File: src/rtl/trap_sequencer.sv
// trap_sequencer: routes every Machine-mode control-flow change (synchronous
// exception, timer interrupt, mret) through the CSR file.
// An event is picked at commit. The sequencer waits for the bus to drain,
// then pulses trap_enter_o or mret_exec_o for one cycle with a flush. After
// that it holds a fetch redirect until the fetch unit accepts it.
//
// Ports:
//   clk, rst (async, active-high)
//   exc_*_i / mret_req_i / commit_*_i   commit-stage events
//   timer_pending_i, mie_mtie_i,
//   mstatus_mie_i, priv_mode_i          interrupt enable and gating
//   mtvec_in_i, mepc_in_i               CSR file values
//   mem_busy_i                          outstanding bus transaction
//   redirect_ready_i                    fetch accepts the redirect
//   stall_o, flush_o                    pipeline control
//   trap_enter_o, trap_cause_o,
//   trap_pc_o, trap_val_o               trap-entry pulse and data to the CSR file
//   mret_exec_o                         mret pulse to the CSR file
//   redirect_valid_o, redirect_pc_o     fetch redirect
//   drain_timeout_o                     sticky flag, set when a drain gave up waiting
//
// Optional build macro: TRAP_VECTORED_EN enables vectored interrupt targets
// when mtvec mode is 2'b01.
module trap_sequencer #(
    parameter int unsigned DRAIN_TIMEOUT = 64
) (
    input  logic        clk,
    input  logic        rst,
    input  logic        exc_valid_i,
    input  logic [3:0]  exc_code_i,
    input  logic [31:0] exc_pc_i,
    input  logic [31:0] exc_tval_i,
    input  logic        mret_req_i,
    input  logic        commit_valid_i,
    input  logic [31:0] commit_pc_i,
    input  logic        timer_pending_i,
    input  logic        mie_mtie_i,
    input  logic        mstatus_mie_i,
    input  logic [1:0]  priv_mode_i,
    input  logic [31:0] mtvec_in_i,
    input  logic [31:0] mepc_in_i,
    input  logic        mem_busy_i,
    input  logic        redirect_ready_i,
    output logic        stall_o,
    output logic        flush_o,
    output logic        trap_enter_o,
    output logic [31:0] trap_cause_o,
    output logic [31:0] trap_pc_o,
    output logic [31:0] trap_val_o,
    output logic        mret_exec_o,
    output logic        redirect_valid_o,
    output logic [31:0] redirect_pc_o,
    output logic        drain_timeout_o
);

    typedef enum logic [2:0] {
        StIdle, StDrain, StDrainR, StEnter, StMret, StRedirect
    } state_e;

    localparam logic [7:0] CntMax = 8'(DRAIN_TIMEOUT - 1);

    state_e      state_q, state_d;
    logic [7:0]  cnt_q, cnt_d;
    logic [31:0] cause_q, cause_d;
    logic [31:0] epc_q, epc_d;
    logic [31:0] tval_q, tval_d;
    logic [31:0] target_q, target_d;
    logic        timeout_q, timeout_d;

    logic        irq_take;
    logic        drain_done;
    logic [31:0] trap_target;

    // Interrupts are globally enabled in U-mode regardless of mstatus.MIE.
    assign irq_take   = timer_pending_i & mie_mtie_i &
                        (mstatus_mie_i | (priv_mode_i != 2'd3)) & commit_valid_i;
    assign drain_done = ~mem_busy_i | (cnt_q == CntMax);

    always_comb begin
        trap_target = mtvec_in_i & ~32'h3;
`ifdef TRAP_VECTORED_EN
        // Vectored mode applies to interrupts only. The offset is 4 * cause[30:0],
        // truncated to 32 bits.
        if (mtvec_in_i[1:0] == 2'b01 && cause_q[31]) begin
            trap_target = (mtvec_in_i & ~32'h3) + {cause_q[29:0], 2'b00};
        end
`endif
    end

    always_comb begin
        state_d          = state_q;
        cnt_d            = cnt_q;
        cause_d          = cause_q;
        epc_d            = epc_q;
        tval_d           = tval_q;
        target_d         = target_q;
        timeout_d        = timeout_q;
        stall_o          = 1'b0;
        flush_o          = 1'b0;
        trap_enter_o     = 1'b0;
        trap_cause_o     = 32'h0;
        trap_pc_o        = 32'h0;
        trap_val_o       = 32'h0;
        mret_exec_o      = 1'b0;
        redirect_valid_o = 1'b0;
        redirect_pc_o    = 32'h0;

        unique case (state_q)
            StIdle: begin
                cnt_d = 8'd0;
                // Lower-priority events in the same cycle are dropped.
                if (exc_valid_i) begin
                    cause_d = {28'b0, exc_code_i};
                    epc_d   = exc_pc_i;
                    tval_d  = exc_tval_i;
                    state_d = StDrain;
                end else if (mret_req_i) begin
                    state_d = StDrainR;
                end else if (irq_take) begin
                    cause_d = 32'h8000_0007;
                    epc_d   = commit_pc_i;
                    tval_d  = 32'h0;
                    state_d = StDrain;
                end
            end
            StDrain, StDrainR: begin
                stall_o = 1'b1;
                cnt_d   = cnt_q + 8'd1;
                if (drain_done) begin
                    cnt_d = 8'd0;
                    // Leaving while the bus is still busy means the wait timed out.
                    if (mem_busy_i) begin
                        timeout_d = 1'b1;
                    end
                    state_d = (state_q == StDrain) ? StEnter : StMret;
                end
            end
            StEnter: begin
                stall_o      = 1'b1;
                flush_o      = 1'b1;
                trap_enter_o = 1'b1;
                trap_cause_o = cause_q;
                trap_pc_o    = epc_q;
                trap_val_o   = tval_q;
                target_d     = trap_target;
                state_d      = StRedirect;
            end
            StMret: begin
                stall_o     = 1'b1;
                flush_o     = 1'b1;
                mret_exec_o = 1'b1;
                // mepc is only rewritten on trap entry, so this cycle's value is final.
                target_d    = mepc_in_i;
                state_d     = StRedirect;
            end
            StRedirect: begin
                stall_o          = 1'b1;
                redirect_valid_o = 1'b1;
                redirect_pc_o    = target_q;
                if (redirect_ready_i) begin
                    state_d = StIdle;
                end
            end
            default: begin
                state_d = StIdle;
            end
        endcase
    end

    assign drain_timeout_o = timeout_q;

    always_ff @(posedge clk or posedge rst) begin
        if (rst) begin
            state_q   <= StIdle;
            cnt_q     <= 8'd0;
            cause_q   <= 32'h0;
            epc_q     <= 32'h0;
            tval_q    <= 32'h0;
            target_q  <= 32'h0;
            timeout_q <= 1'b0;
        end else begin
            state_q   <= state_d;
            cnt_q     <= cnt_d;
            cause_q   <= cause_d;
            epc_q     <= epc_d;
            tval_q    <= tval_d;
            target_q  <= target_d;
            timeout_q <= timeout_d;
        end
    end

endmodule

File: config.mk
export PLATFORM = ihp-sg13g2
export DESIGN_NAME = trap_sequencer
export DESIGN_NICKNAME = d
export VERILOG_FILES = /design/src/rtl/trap_sequencer.sv
export SDC_FILE = /design/constraint.sdc
export NUM_CORES = 1
export LEC_CHECK = 0
export BUFFER_PORTS_ARGS = -buffer_cell sg13g2_buf_2
export CAP_MARGIN = 10
export CORE_MARGIN = 20
export CORE_UTILIZATION = 40
export DETAILED_ROUTE_END_ITERATION = 8
export PLACE_DENSITY_LB_ADDON = 0.1
export SLEW_MARGIN = 20
export SYNTH_ARGS = -nofsm -noshare
export SYNTH_HDL_FRONTEND = slang
export SYNTH_SLANG_ARGS = --single-unit
File: constraint.sdc
create_clock -name clk -period 2.3 [get_ports clk]
set_input_delay 0.115 -clock clk [delete_from_list [all_inputs] [get_ports clk]]
set_output_delay 0.115 -clock clk [all_outputs]
set_load 0.005 [all_outputs]
* Word level (Yosys, flattened, before mapping) *
Index checks and enable logic that the tools add are counted.

word-level totals
  register bits after elaboration = 140
  logic and storage cells = 63

operators by class
  add/sub/neg operators = 1
  equal/unequal tests = 11
  muxes and demuxes = 28
  bitwise logic cells = 6
  reductions and logical operators = 10

operator list
  kind                   count
  $mux W32               13
  $pmux W32 S2           1
  $mux W3                6
  $pmux W8 S2            1
  $pmux W3 S4            1
  $reduce_and A3 Y1      3
  $add A8 B1 Y8 const B  1
  $eq A8 B6 Y1 const B   1
  $mux W8                1
  $ne A2 B2 Y1 const B   4
  $eq A3 B2 Y1 const B   2
  $eq A3 B3 Y1 const B   2
  $reduce_bool A2 Y1     3
  $mux W1                5
  $reduce_or A5 Y1       1
  $ne A4 B4 Y1 const B   1
  $reduce_or A2 Y1       2
  $and A1 B1 Y1          3
  $eq A3 B1 Y1 const B   1
  $logic_not A3 Y1       1
  $or A1 B1 Y1           2
  $not A1 Y1             1

* Logic depth before layout (Yosys ltp) *
Gate-level depths: netlist of run 1.

  word-level depth = 8
  gate-level depth with buffers = 8
  mapped depth without buffers = 5

* Worst setup path before layout of run 1 *
OpenSTA, ideal clock, no wires.

  path type = register -> register
  start = reg state_q[0]
  end = reg epc_q[10]
  setup time = 0.122 ns
  arrival = 0.888 ns
  data required time = 2.178 ns
  setup slack = 1.290 ns
  stages on the path, launching flop included = 8
  path buffers = 3
  period minus slack after synthesis = 1.010 ns
  path through = dfrbpq_1 buf_8 nor3_2 o21ai_1 a21oi_2 buf_8 buf_16 mux2_1

between the ends
  word-level cells in the longest chain between the ends = 2

ends and longest elaborated chain
  item                         RTL line  RTL
  start: declaration           62        state_e state_q, state_d;
  start signal: assignment     174       state_q <= StIdle;
  start signal: assignment     182       state_q <= state_d;
  $logic_not A3 Y1             108       unique case (state_q)
  $reduce_and A3 Y1 (no line)  -
  end signal: assignment       185       epc_q <= epc_d;
  end: declaration             65        logic [31:0] epc_q, epc_d;

No other way between the ends.
A chain may end at the register's enable or synchronous reset.

* Worst setup path after layout of run 1 *
  start = reg state_q[2]
  end = out trap_val_o[18]

between the ends
  word-level cells in the longest chain between the ends = 2

ends and longest elaborated chain
  item              RTL line  RTL
  $eq A3 B2 Y1      108
  $mux W32          108
  end: declaration  49        output logic [31:0] trap_val_o,

No other way between the ends.

==> results of run 1 <==
cells in the final DEF (no fill, tap or decap):
cell type | netlist | layout
buf_2 | 10 | 285
inv_1 | 108 | 123
dfrbpq_1 | 113 | 113
dlygate4sd3_1 | 0 | 99
buf_1 | 48 | 72
nor2_1 | 70 | 70
mux2_1 | 66 | 66
o21ai_1 | 45 | 45
nand2_1 | 40 | 40
and2_1 | 39 | 39
nor3_1 | 34 | 34
buf_8 | 9 | 34
a221oi_1 | 30 | 30
tielo | 1 | 27
buf_16 | 2 | 16
a21oi_1 | 9 | 9
a21o_1 | 7 | 7
nand4_1 | 7 | 7
nand2b_1 | 3 | 3
nor2_2 | 3 | 3
a22oi_1 | 3 | 3
nand3_1 | 2 | 2
xnor2_1 | 1 | 1
and4_1 | 1 | 1
nor2b_2 | 1 | 1
nand2_2 | 1 | 1
inv_2 | 1 | 1
nand3b_1 | 1 | 1
nor3_2 | 1 | 1
a21oi_2 | 1 | 1
and3_1 | 1 | 1
cells in the mapped netlist (4+ instances only):
cell / n
o21ai_1: 45
nor2_1: 70
mux2_1: 66
buf_4: 4
a21oi_1: 9
dfrbpq_1: 113
buf_8: 9
nand2_1: 40
nand4_1: 7
inv_1: 108
and2_1: 39
buf_1: 48
buf_2: 10
a221oi_1: 30
a21o_1: 7
nor3_1: 34
logic make-up (layout without fill, tap and decap cells):
group	Yosys count	count (layout)	share of synthesized area, %
and+or+nand+nor	204	204	15.54
other	1	27	0.06655
AOI/OAI and AO/OA	95	95	9.731
xor gates and xnor gates	1	1	0.1331
DFF	113	113	50.76
muxes	66	66	10.98
buffers and inverters	182	630	12.79
area by class of cell:
class | count | area, um^2 | area share [%]
flip-flops and latches | 113 | 5536 | 33.29
repair buffers | 457 | 4748 | 28.55
multi-input cells | 366 | 3968 | 23.86
clock buffers | 49 | 1504 | 9.045
inverters | 109 | 595.1 | 3.579
tie cells | 27 | 196.0 | 1.178
clock inverters | 15 | 81.65 | 0.4910
registers in the layout, summed over array words and instances (netlist names):
name and count:
cause_q 5, cnt_q 8, drain_timeout_o 1, epc_q 32, state_q 3, target_q 32
tval_q 32
worst max-delay path, stage by stage, from the launching register on:
cell	delay (ns)
dfrbpq_1	0.18
buf_1	0.16
nor2b_2	0.07
nand2_2	0.10
buf_1	0.21
buf_1	0.19
buf_1	0.18
buf_1	0.17
nor2_1	0.06
buf_2	0.08
metal layers:
layer	share of wire (%)	wire, um
Metal5	0.071	22
Metal4	2.0	611
Metal3	45	13910
Metal2	53	16490
where the power goes:
group,switching [W],internal [W],total (W)
logic,0.00129,0.00150,0.00279
clock network,0.000790,0.00208,0.00287
registers,0.000197,0.00390,0.00409
total,0.00228,0.00747,0.00975
worst min-delay path by stage:
stage                                 from                           to  slack (ns)  cells after the start
5_1_grt                       exc_pc_i[20]        epc_q[20]$_DFFE_PP0P_        0.02                      3
3_3_place_gp                 exc_tval_i[5]        tval_q[5]$_DFFE_PP0P_        0.28                      3
3_5_place_dp   drain_timeout_o$_DFFE_PP0P_  drain_timeout_o$_DFFE_PP0P_        0.28                      1
2_1_floorplan                exc_code_i[3]       cause_q[3]$_DFFE_PP0P_        0.21                      2
4_1_cts                       exc_pc_i[27]        epc_q[27]$_DFFE_PP0P_        0.01                      3
6_report                      exc_pc_i[27]        epc_q[27]$_DFFE_PP0P_        0.03                      3
through the flow:
step / cell area (um^2) / setup WS (ns) / hold WS [ns] / power (W) / util, %
2_1_floorplan: 11100 / 0.03849 / 0.2106 / 0.005603 / -
3_3_place_gp: 13430 / 0.8521 / 0.2765 / 0.006318 / 51.37
3_5_place_dp: 13430 / 0.8191 / 0.2811 / 0.006384 / 51.37
4_1_cts: 16630 / 0.4190 / 0.01031 / 0.009787 / 63.62
5_1_grt: 16630 / 0.2621 / 0.01547 / 0.01025 / 63.62
6_report: 16630 / 0.4342 / 0.03375 / 0.009751 / 63.62
==> run_results.csv, run 1 <==
group,metric,value,unit
outcome,status,"complete, but fails checks",
outcome,violations,"fanout limit",
grt,globalRoutemetal4Util,0.1891,%
worst_setup_path,worstSetupPathType,"flip-flop to output port",
worst_setup_path,endpoint_kind,"output port",
finish,stdcell_count,1136,
sta,final_max_slew_viol_count,0,
route,wl_per_cell,27.33,um
sta,hold_violations,0,
finish,layout-drive-gt1-share,30.19,%
floorplan,coreArea,26140,um^2
finish,area_delta_synth_final,52.47,%
synthesis,yosys.area.top_type,"dfrbpq_1",
synthesis,synthCells,662,
finish,n_fill_cell,1318,
synthesis,synthTopCellsByArea,"dfrbpq_1 51%, mux2_1 11%, inv_1 5.4%",
sta,grt_setup_unrepaired,"false",
worst_setup_path,arrival,1.75,ns
clock_tree,htreeDepth,5,
grt,grt_max_degree,17,
grt,grtUsageTotal,9.662,%
worst_setup_path,ff2ff_setup_slack,0.56,ns
floorplan,ios,310,
clock_tree,numCtsBuffers,49,
clock_tree,clk_latency,0.36,ns
sta,drv_fanout,1,
finish,fin_nets,1299,
route,dr_total_vias,5976,
clock_tree,clk_root_buffer_cell,"buf_8",
worst_setup_path,setup.worst_path.start,"state_q[2]$_DFFE_PP0P_",
floorplan,dieWidth,205.1,um
sta,slew_headroom,89.84,%
pwr,p_leak,741.1,nW
grt,grt_pass1_vias,6418,
synthesis,ys_ff_latch,113,
sta,finalCritPeriodShare,81.12,%
clock_tree,path_clk_slew,0.02,ns
worst_setup_path,cp.required,2.18,ns
route,drt-initial-drc-count,257,
worst_setup_path,endpoint,"trap_val_o[18]",
grt,grtUsagemetal3,15.29,%
worst_setup_path,cp-start-kind,"flip-flop",
grt,antenna_found_initial,0,
clock_tree,clock_path_buffers,3,
route,drc_errors,0,
grt,grtUsagemetal2,24.17,%
floorplan,rows,42,
flow_run,drv_cap,0,
sta,tightestPinTransition,0.2547,ns
sta,fin_setup_tns,0,ns
synthesis,syn_avg_cell_area,16.47,um^2
worst_setup_path,rr_startpoint,"state_q[2]$_DFFE_PP0P_",
sta,fmax,536.0,MHz
worst_setup_path,worst-r2r-cell-count,9,
synthesis,synth_cell_types,31,
route,wl,31.04,mm
route,dr.pass1.iters,5,
synthesis,ys.flop_type,"dfrbpq_1",
placed_design,dp_hpwl,24.39,mm
sta,fin_skew,0.002982,ns
clock_tree,clock_sinks,113,
sta,final.min_clock_period,1.866,ns
placed_design,globalplace.congestion,0.6336,
placed_design,io_buffer_count,280,
clock_tree,cts_setup_buffers,0,
route,ant_nets,0,
floorplan,dieArea,42080,um^2
synthesis,syn_area,10910,um^2
synthesis,netlist.area_leader.share,50.76,%
floorplan,fp.dieH,205.1,um
pwr,ir_worst_vdd,7521,uV
grt,grt_overflow,0,
floorplan,start_util,41.73,%
clock_tree,cts_tree,"done",
pwr,power_density,586.4,nW/um^2
route,via_per_inst,5.261,
worst_setup_path,path_max_fanout,8,
grt,grt-busiest-layer,"Metal2",
worst_setup_path,r2r_end,"target_q[3]$_DFFE_PP0P_",
synthesis,ys_seq_area_share,50.76,%
clock_tree,cts_hold_buffers,99,
worst_hold_path,hp-class,"primary input to flip-flop",
sta,setup_viol,0,
synthesis,yosysWarnings,1,
clock_tree,ctsResizeCount,0,
finish,diodes,0,
grt,grt_first_pass_wirelength,46.38,mm
floorplan,well_tap_count,0,
placed_design,placed_cells,973,
Note: power is estimated with default switching activity, not from simulation.
==> run 2: changes to the inputs <==
==> constraint.sdc (replaced) <==
create_clock -name clk -period 1.9 [get_ports clk]
set_input_delay 0.095 -clock clk [delete_from_list [all_inputs] [get_ports clk]]
set_output_delay 0.095 -clock clk [all_outputs]
set_load 0.005 [all_outputs]
==> run 2 against run 1 <==
Against the previous run: the run still ends with fanout limit unresolved; total power grew 22%; cell count increased by 3.7%; wire length increased by 1.9%; worst setup slack worse by 0.28 ns; critical path type is now flip-flop to flip-flop; critical endpoint is now target_q[20]$_DFFE_PP0P_; largest power group unchanged; highest routed layer is now Metal4.
==> run_results.csv, run 2 (synthesized netlist as in run 1, its figures left out) <==
group,metric,value,unit
pwr,p_switching,0.002781,W
worst_hold_path,hp-class,"primary input to flip-flop",
floorplan,well_tap_count,0,
pwr,seq_power_share,41.7,%
floorplan,dieArea,42080,um^2
sta,fin_setup_tns,0,ns
sta,finalCritPeriodShare,92.15,%
floorplan,rows,42,
grt,grt_overflow,0,
route,dr.pass1.iters,4,
grt,grt_pass1_vias,6609,
pwr,combPwrFrac,29.0,%
route,wl,31.64,mm
clock_tree,cts_setup_buffers,0,
clock_tree,clock_path_buffers,3,
placed_design,dp_hpwl,24.05,mm
clock_tree,clock_sinks,113,
flow_run,drv_cap,0,
route,drc_errors,0,
sta,final.min_clock_period,1.751,ns
floorplan,fp.dieH,205.1,um
outcome,status,"complete, but fails checks",
grt,grtUsageTotal,9.819,%
route,drt-initial-drc-count,335,
pwr,p_leak,713.0,nW
route,via_per_inst,5.250,
sta,hold_violations,0,
sta,grt_setup_unrepaired,"false",
sta,fin_hold_ws,0.02512,ns
grt,antenna_found_initial,0,
sta,tightestPinTransition,0.2378,ns
pwr,ir_worst_vdd,7675,uV
finish,stdcell_count,1178,
clock_tree,clk_root_buffer_cell,"buf_8",
finish,fin_nets,1341,
route,ant_nets,0,
sta,drv_fanout,1,
sta,slew_headroom,90.52,%
worst_setup_path,path_max_fanout,8,
sta,fmax,571.2,MHz
worst_setup_path,endpoint_kind,"flip-flop",
placed_design,io_buffer_count,280,
worst_setup_path,arrival,2.00,ns
outcome,violations,"fanout limit",
floorplan,start_util,41.73,%
placed_design,globalplace.congestion,0.6312,
pwr,clkPwrFrac,29.3,%
floorplan,coreArea,26140,um^2
pwr,power.internal,0.009104,W
grt,grt_max_degree,17,
route,dr_total_vias,6185,
worst_setup_path,worstSetupPathType,"flip-flop to flip-flop",
finish,diodes,0,
clock_tree,path_clk_slew,0.02,ns
floorplan,dieWidth,205.1,um
route,wl_per_cell,26.86,um
sta,fin_skew,0.006220,ns
grt,grt_first_pass_wirelength,46.89,mm
pwr,power_density,687.1,nW/um^2
finish,final_cell_mix,"283 x buf_2, 139 x dlygate4sd3_1, 122 x inv_1, 113 x dfrbpq_1, 76 x buf_1",
finish,layout-drive-gt1-share,29.12,%
pwr,p_sw_share,23.40,%
finish,area_delta_synth_final,58.63,%
placed_design,placed_cells,975,
sta,setup_viol,0,
worst_setup_path,cp-start-kind,"flip-flop",
sta,final_max_slew_viol_count,0,
finish,n_fill_cell,1272,
clock_tree,htreeDepth,5,
clock_tree,cts_tree,"done",
clock_tree,numCtsBuffers,49,
worst_setup_path,cp.required,2.15,ns
finish,final_common_cell,"buf_2",
finish,reg_top3,"epc_q (32), target_q (32), tval_q (32)",
clock_tree,clk_latency,0.37,ns
floorplan,ios,310,
## run 2: worst paths after layout
check                                            startpoint                           to  slack (ns)  cells past startpoint
max in group asynchronous                               rst     target_q[29]$_DFFE_PP0P_        1.37                      4
worst max-delay path                 state_q[2]$_DFFE_PP0P_     target_q[20]$_DFFE_PP0P_        0.15                      9
worst min-delay path                           exc_pc_i[12]        epc_q[12]$_DFFE_PP0P_        0.03                      3
worst max register to register       state_q[2]$_DFFE_PP0P_     target_q[20]$_DFFE_PP0P_        0.15                      9
min in group asynchronous                               rst       tval_q[24]$_DFFE_PP0P_        0.15                      3
worst min register to register  drain_timeout_o$_DFFE_PP0P_  drain_timeout_o$_DFFE_PP0P_        0.29                      1
## run 2: what timing repair did
action,CTS,global route
hold buffers,122,17
setup endpoints to repair,0,5
resized for setup,0,3
endpoints found under the hold margin,82,9
## run 2: power groups by stage
stage | clock network (W) | registers, W | logic, W
6_report | 0.00348 | 0.00496 | 0.00345
5_1_grt | 0.00364 | 0.00503 | 0.00380
4_1_cts | 0.00351 | 0.00496 | 0.00339
3_5_place_dp | 0 | 0.00497 | 0.00273
3_3_place_gp | 0 | 0.00496 | 0.00266
2_1_floorplan | 0 | 0.00490 | 0.00187
## run 2: area by class of cell
class,count,area (um^2),area share (%)
sequential,113,5536,32.00
clock buffer,49,1504,8.694
clock inverter,15,81.65,0.4719
tie,27,196.0,1.133
timing repair buffer,499,5412,31.28
inverter,109,596.9,3.450
multi-input combinational,366,3974,22.97
## run 2: metrics by stage
| stage | worst slack, ns | power [W] | cell area, um^2 | utilization [%] |
|---|---|---|---|---|
| after floorplan | 0.6070 | 0.006768 | 11100 | - |
| final | 0.1492 | 0.01189 | 17300 | 66.19 |
| after CTS | 0.1173 | 0.01186 | 17010 | 65.09 |
| after global routing | 0.01293 | 0.01248 | 17300 | 66.19 |
| after detailed placement | 0.4900 | 0.007699 | 13440 | 51.40 |
| after global placement | 0.5294 | 0.007627 | 13440 | 51.40 |
## run 2: worst max-delay path: stages, from the launching register on
cell,delay (ns)
dfrbpq_1,0.18
buf_1,0.14
nor2b_2,0.09
nand2_2,0.14
inv_2,0.13
nor2_2,0.11
buf_1,0.15
buf_2,0.15
a221oi_1,0.15
dlygate4sd3_1,0.40
## run 2: metal layers
layer	GRT usage, %	vias to the layer above	routed length [um]
Metal4	0.5042	0	1014
Metal2	24.35	2825	16800
Metal3	15.46	151	13830
Metal5	0	-	0
Metal1	-	3209	-
==> run 3: changes to the inputs <==
--- a/config.mk
+++ b/config.mk
@@ -11,6 +11,7 @@
 export CORE_UTILIZATION = 40
 export DETAILED_ROUTE_END_ITERATION = 8
 export PLACE_DENSITY_LB_ADDON = 0.1
+export SETUP_SLACK_MARGIN = 0.2
 export SLEW_MARGIN = 20
 export SYNTH_ARGS = -nofsm -noshare
 export SYNTH_HDL_FRONTEND = slang
==> run 3 against run 2 <==
Against the previous run: the run still ends with fanout limit unresolved; critical path depth unchanged; clock skew shrank 0.0019 ns; total power shrank 0.94%; flip-flop and latch count is the same; global-route usage about the same; worst setup slack improved by 0.17 ns; design area down 0.65%; first-iteration DRC count shrank 12%; sequential power barely moved; clock power barely moved.
==> run_results.csv, run 3 (synthesized netlist as in run 1, its figures left out) <==
group,metric,value,unit
worst_setup_path,cp.required,2.14,ns
worst_setup_path,path_max_fanout,8,
sta,finalCritPeriodShare,83.22,%
worst_setup_path,endpoint_kind,"flip-flop",
worst_setup_path,cp_cell_sequence,"buf_1 > nor2b_2 > nand2_2 > buf_8 > buf_1 > buf_2 > nor2_1 > a221oi_1 > dlygate4sd3_1",
finish,fin_nets,1333,
placed_design,pre_cts_ws,0.4900,ns
pwr,finalPower,0.01178,W
finish,area_delta_synth_final,57.59,%
sta,drv_fanout,1,
worst_setup_path,rr_startpoint,"state_q[2]$_DFFE_PP0P_",
outcome,violations,"fanout limit",
floorplan,fp.dieH,205.1,um
placed_design,globalplace.congestion,0.6312,
clock_tree,cts_tree,"done",
route,ant_nets,0,
grt,grt_first_pass_wirelength,46.92,mm
grt,antenna_found_initial,0,
route,dr_total_vias,6160,
grt,grt_max_degree,17,
floorplan,coreArea,26140,um^2
floorplan,dieArea,42080,um^2
outcome,status,"complete, but fails checks",
finish,reg_top3,"epc_q (32), target_q (32), tval_q (32)",
worst_setup_path,worstSetupPathType,"flip-flop to flip-flop",
floorplan,start_util,41.73,%
worst_setup_path,worst-r2r-cell-count,9,
route,via_per_inst,5.265,
finish,diodes,0,
sta,fin_ws,0.3188,ns
worst_setup_path,cp_slowest_cell,"dlygate4sd3_1",
placed_design,dp_hpwl,24.05,mm
sta,final.min_clock_period,1.581,ns
clock_tree,numCtsBuffers,49,
flow_run,drv_cap,0,
sta,fin_skew,0.004308,ns
pwr,ir_worst_vdd,7670,uV
floorplan,dieWidth,205.1,um
worst_hold_path,hp-start,"exc_pc_i[8]",
worst_setup_path,cp-start-kind,"flip-flop",
worst_setup_path,cpMostUsedCell,"buf_1",
route,wl,31.57,mm
worst_setup_path,crit_buf_inv,5,
route,drt-initial-drc-count,294,
clock_tree,clock_sinks,113,
floorplan,well_tap_count,0,
sta,tightestPinTransition,0.2370,ns
sta,grt_setup_unrepaired,"true",
route,dr.pass1.iters,4,
finish,utilization,65.76,%
clock_tree,clk_root_buffer_cell,"buf_8",
clock_tree,clock_path_buffers,3,
worst_setup_path,arrival,1.82,ns
placed_design,io_buffer_count,280,
sta,final_max_slew_viol_count,0,
finish,final_common_cell,"buf_2",
worst_setup_path,max_stage_delay,0.41,ns
worst_setup_path,ff2ff_setup_slack,0.32,ns
sta,fmax,632.4,MHz
finish,layout-drive-gt1-share,30.17,%
finish,final_cell_mix,"291 x buf_2, 129 x dlygate4sd3_1, 121 x inv_1, 113 x dfrbpq_1, 70 x nor2_1",
clock_tree,htreeDepth,5,
worst_hold_path,holdPathEnd,"epc_q[8]$_DFFE_PP0P_",
finish,stdcell_area,17190,um^2
worst_setup_path,r2r_end,"target_q[18]$_DFFE_PP0P_",
grt,grtUsageTotal,9.823,%
grt,grt_pass1_vias,6627,
floorplan,ios,310,
pwr,p_leak,715.6,nW
sta,hold_violations,0,
worst_setup_path,cp_top_family,"buffers and inverters",
clock_tree,clk_latency,0.36,ns
floorplan,rows,42,
grt,grt_overflow,0,
route,drc_errors,0,
clock_tree,path_clk_slew,0.02,ns
sta,fin_setup_tns,0,ns
sta,slew_headroom,90.55,%
pwr,power_density,685.1,nW/um^2
worst_hold_path,hp-class,"primary input to flip-flop",
placed_design,placed_cell_area,13440,um^2
worst_hold_path,hold_depth,3,
sta,setup_viol,0,
route,wl_per_cell,26.98,um
==> run 3: final cells by class <==
| type | count | area (um^2) |
|---|---|---|
| clock buffer | 49 | 1504 |
| fill | 1296 | 8950 |
| sequential | 113 | 5536 |
| inverter | 109 | 602.4 |
| tie | 27 | 196.0 |
| multi-input combinational | 366 | 3974 |
| timing repair buffer | 491 | 5294 |
| clock inverter | 15 | 81.65 |
==> run 3: per-layer routing <==
| metal | part of all wire [%] | GRT usage [%] | vias to the layer above | routed length, um |
|---|---|---|---|---|
| Metal1 | - | - | 3197 | - |
| Metal2 | 53 | 24.18 | 2822 | 16710 |
| Metal3 | 44 | 15.57 | 141 | 13840 |
| Metal4 | 3.2 | 0.5462 | 0 | 1021 |
| Metal5 | 0 | 0 | - | 0 |
==> run 3: what timing repair did <==
item | 4_1_cts | 5_1_grt
endpoints found under the setup margin | 24 | 55
setup buffers | 0 | 2
gates resized for setup | 2 | 11
cloned | 0 | 0
hold endpoints to repair | 82 | 5
hold buffers | 122 | 7
==> run 3: worst min-delay path: stages <==
cell	delay [ns]
buf_2	0.05
mux2_1	0.09
mux2_1	0.09
==> run 3: power breakdown <==
part	internal [W]	total [W]	switching (W)
Clock	0.00251	0.00348	0.000965
Combinational	0.00177	0.00334	0.00157
Sequential	0.00472	0.00496	0.000241
==> run 3: worst max path at each step <==
stage	startpoint	depth (start not counted)	end
after detailed placement	state_q[2]$_DFFE_PP0P_	8	target_q[25]$_DFFE_PP0P_
after floorplan	rst	1	cause_q[0]$_DFFE_PP0P_
after CTS	state_q[2]$_DFFE_PP0P_	8	trap_pc_o[18]
after global routing	state_q[2]$_DFFE_PP0P_	8	trap_val_o[23]
final	state_q[2]$_DFFE_PP0P_	9	target_q[18]$_DFFE_PP0P_
after global placement	state_q[2]$_DFFE_PP0P_	8	target_q[16]$_DFFE_PP0P_
==> run 3: per-stage QoR <==
step           hold slack, ns  instances
6_report              0.02390       1170
2_1_floorplan          0.1906        688
3_5_place_dp           0.2610        975
3_3_place_gp           0.2604        975
5_1_grt              0.002268       1170
4_1_cts             0.0009258       1161
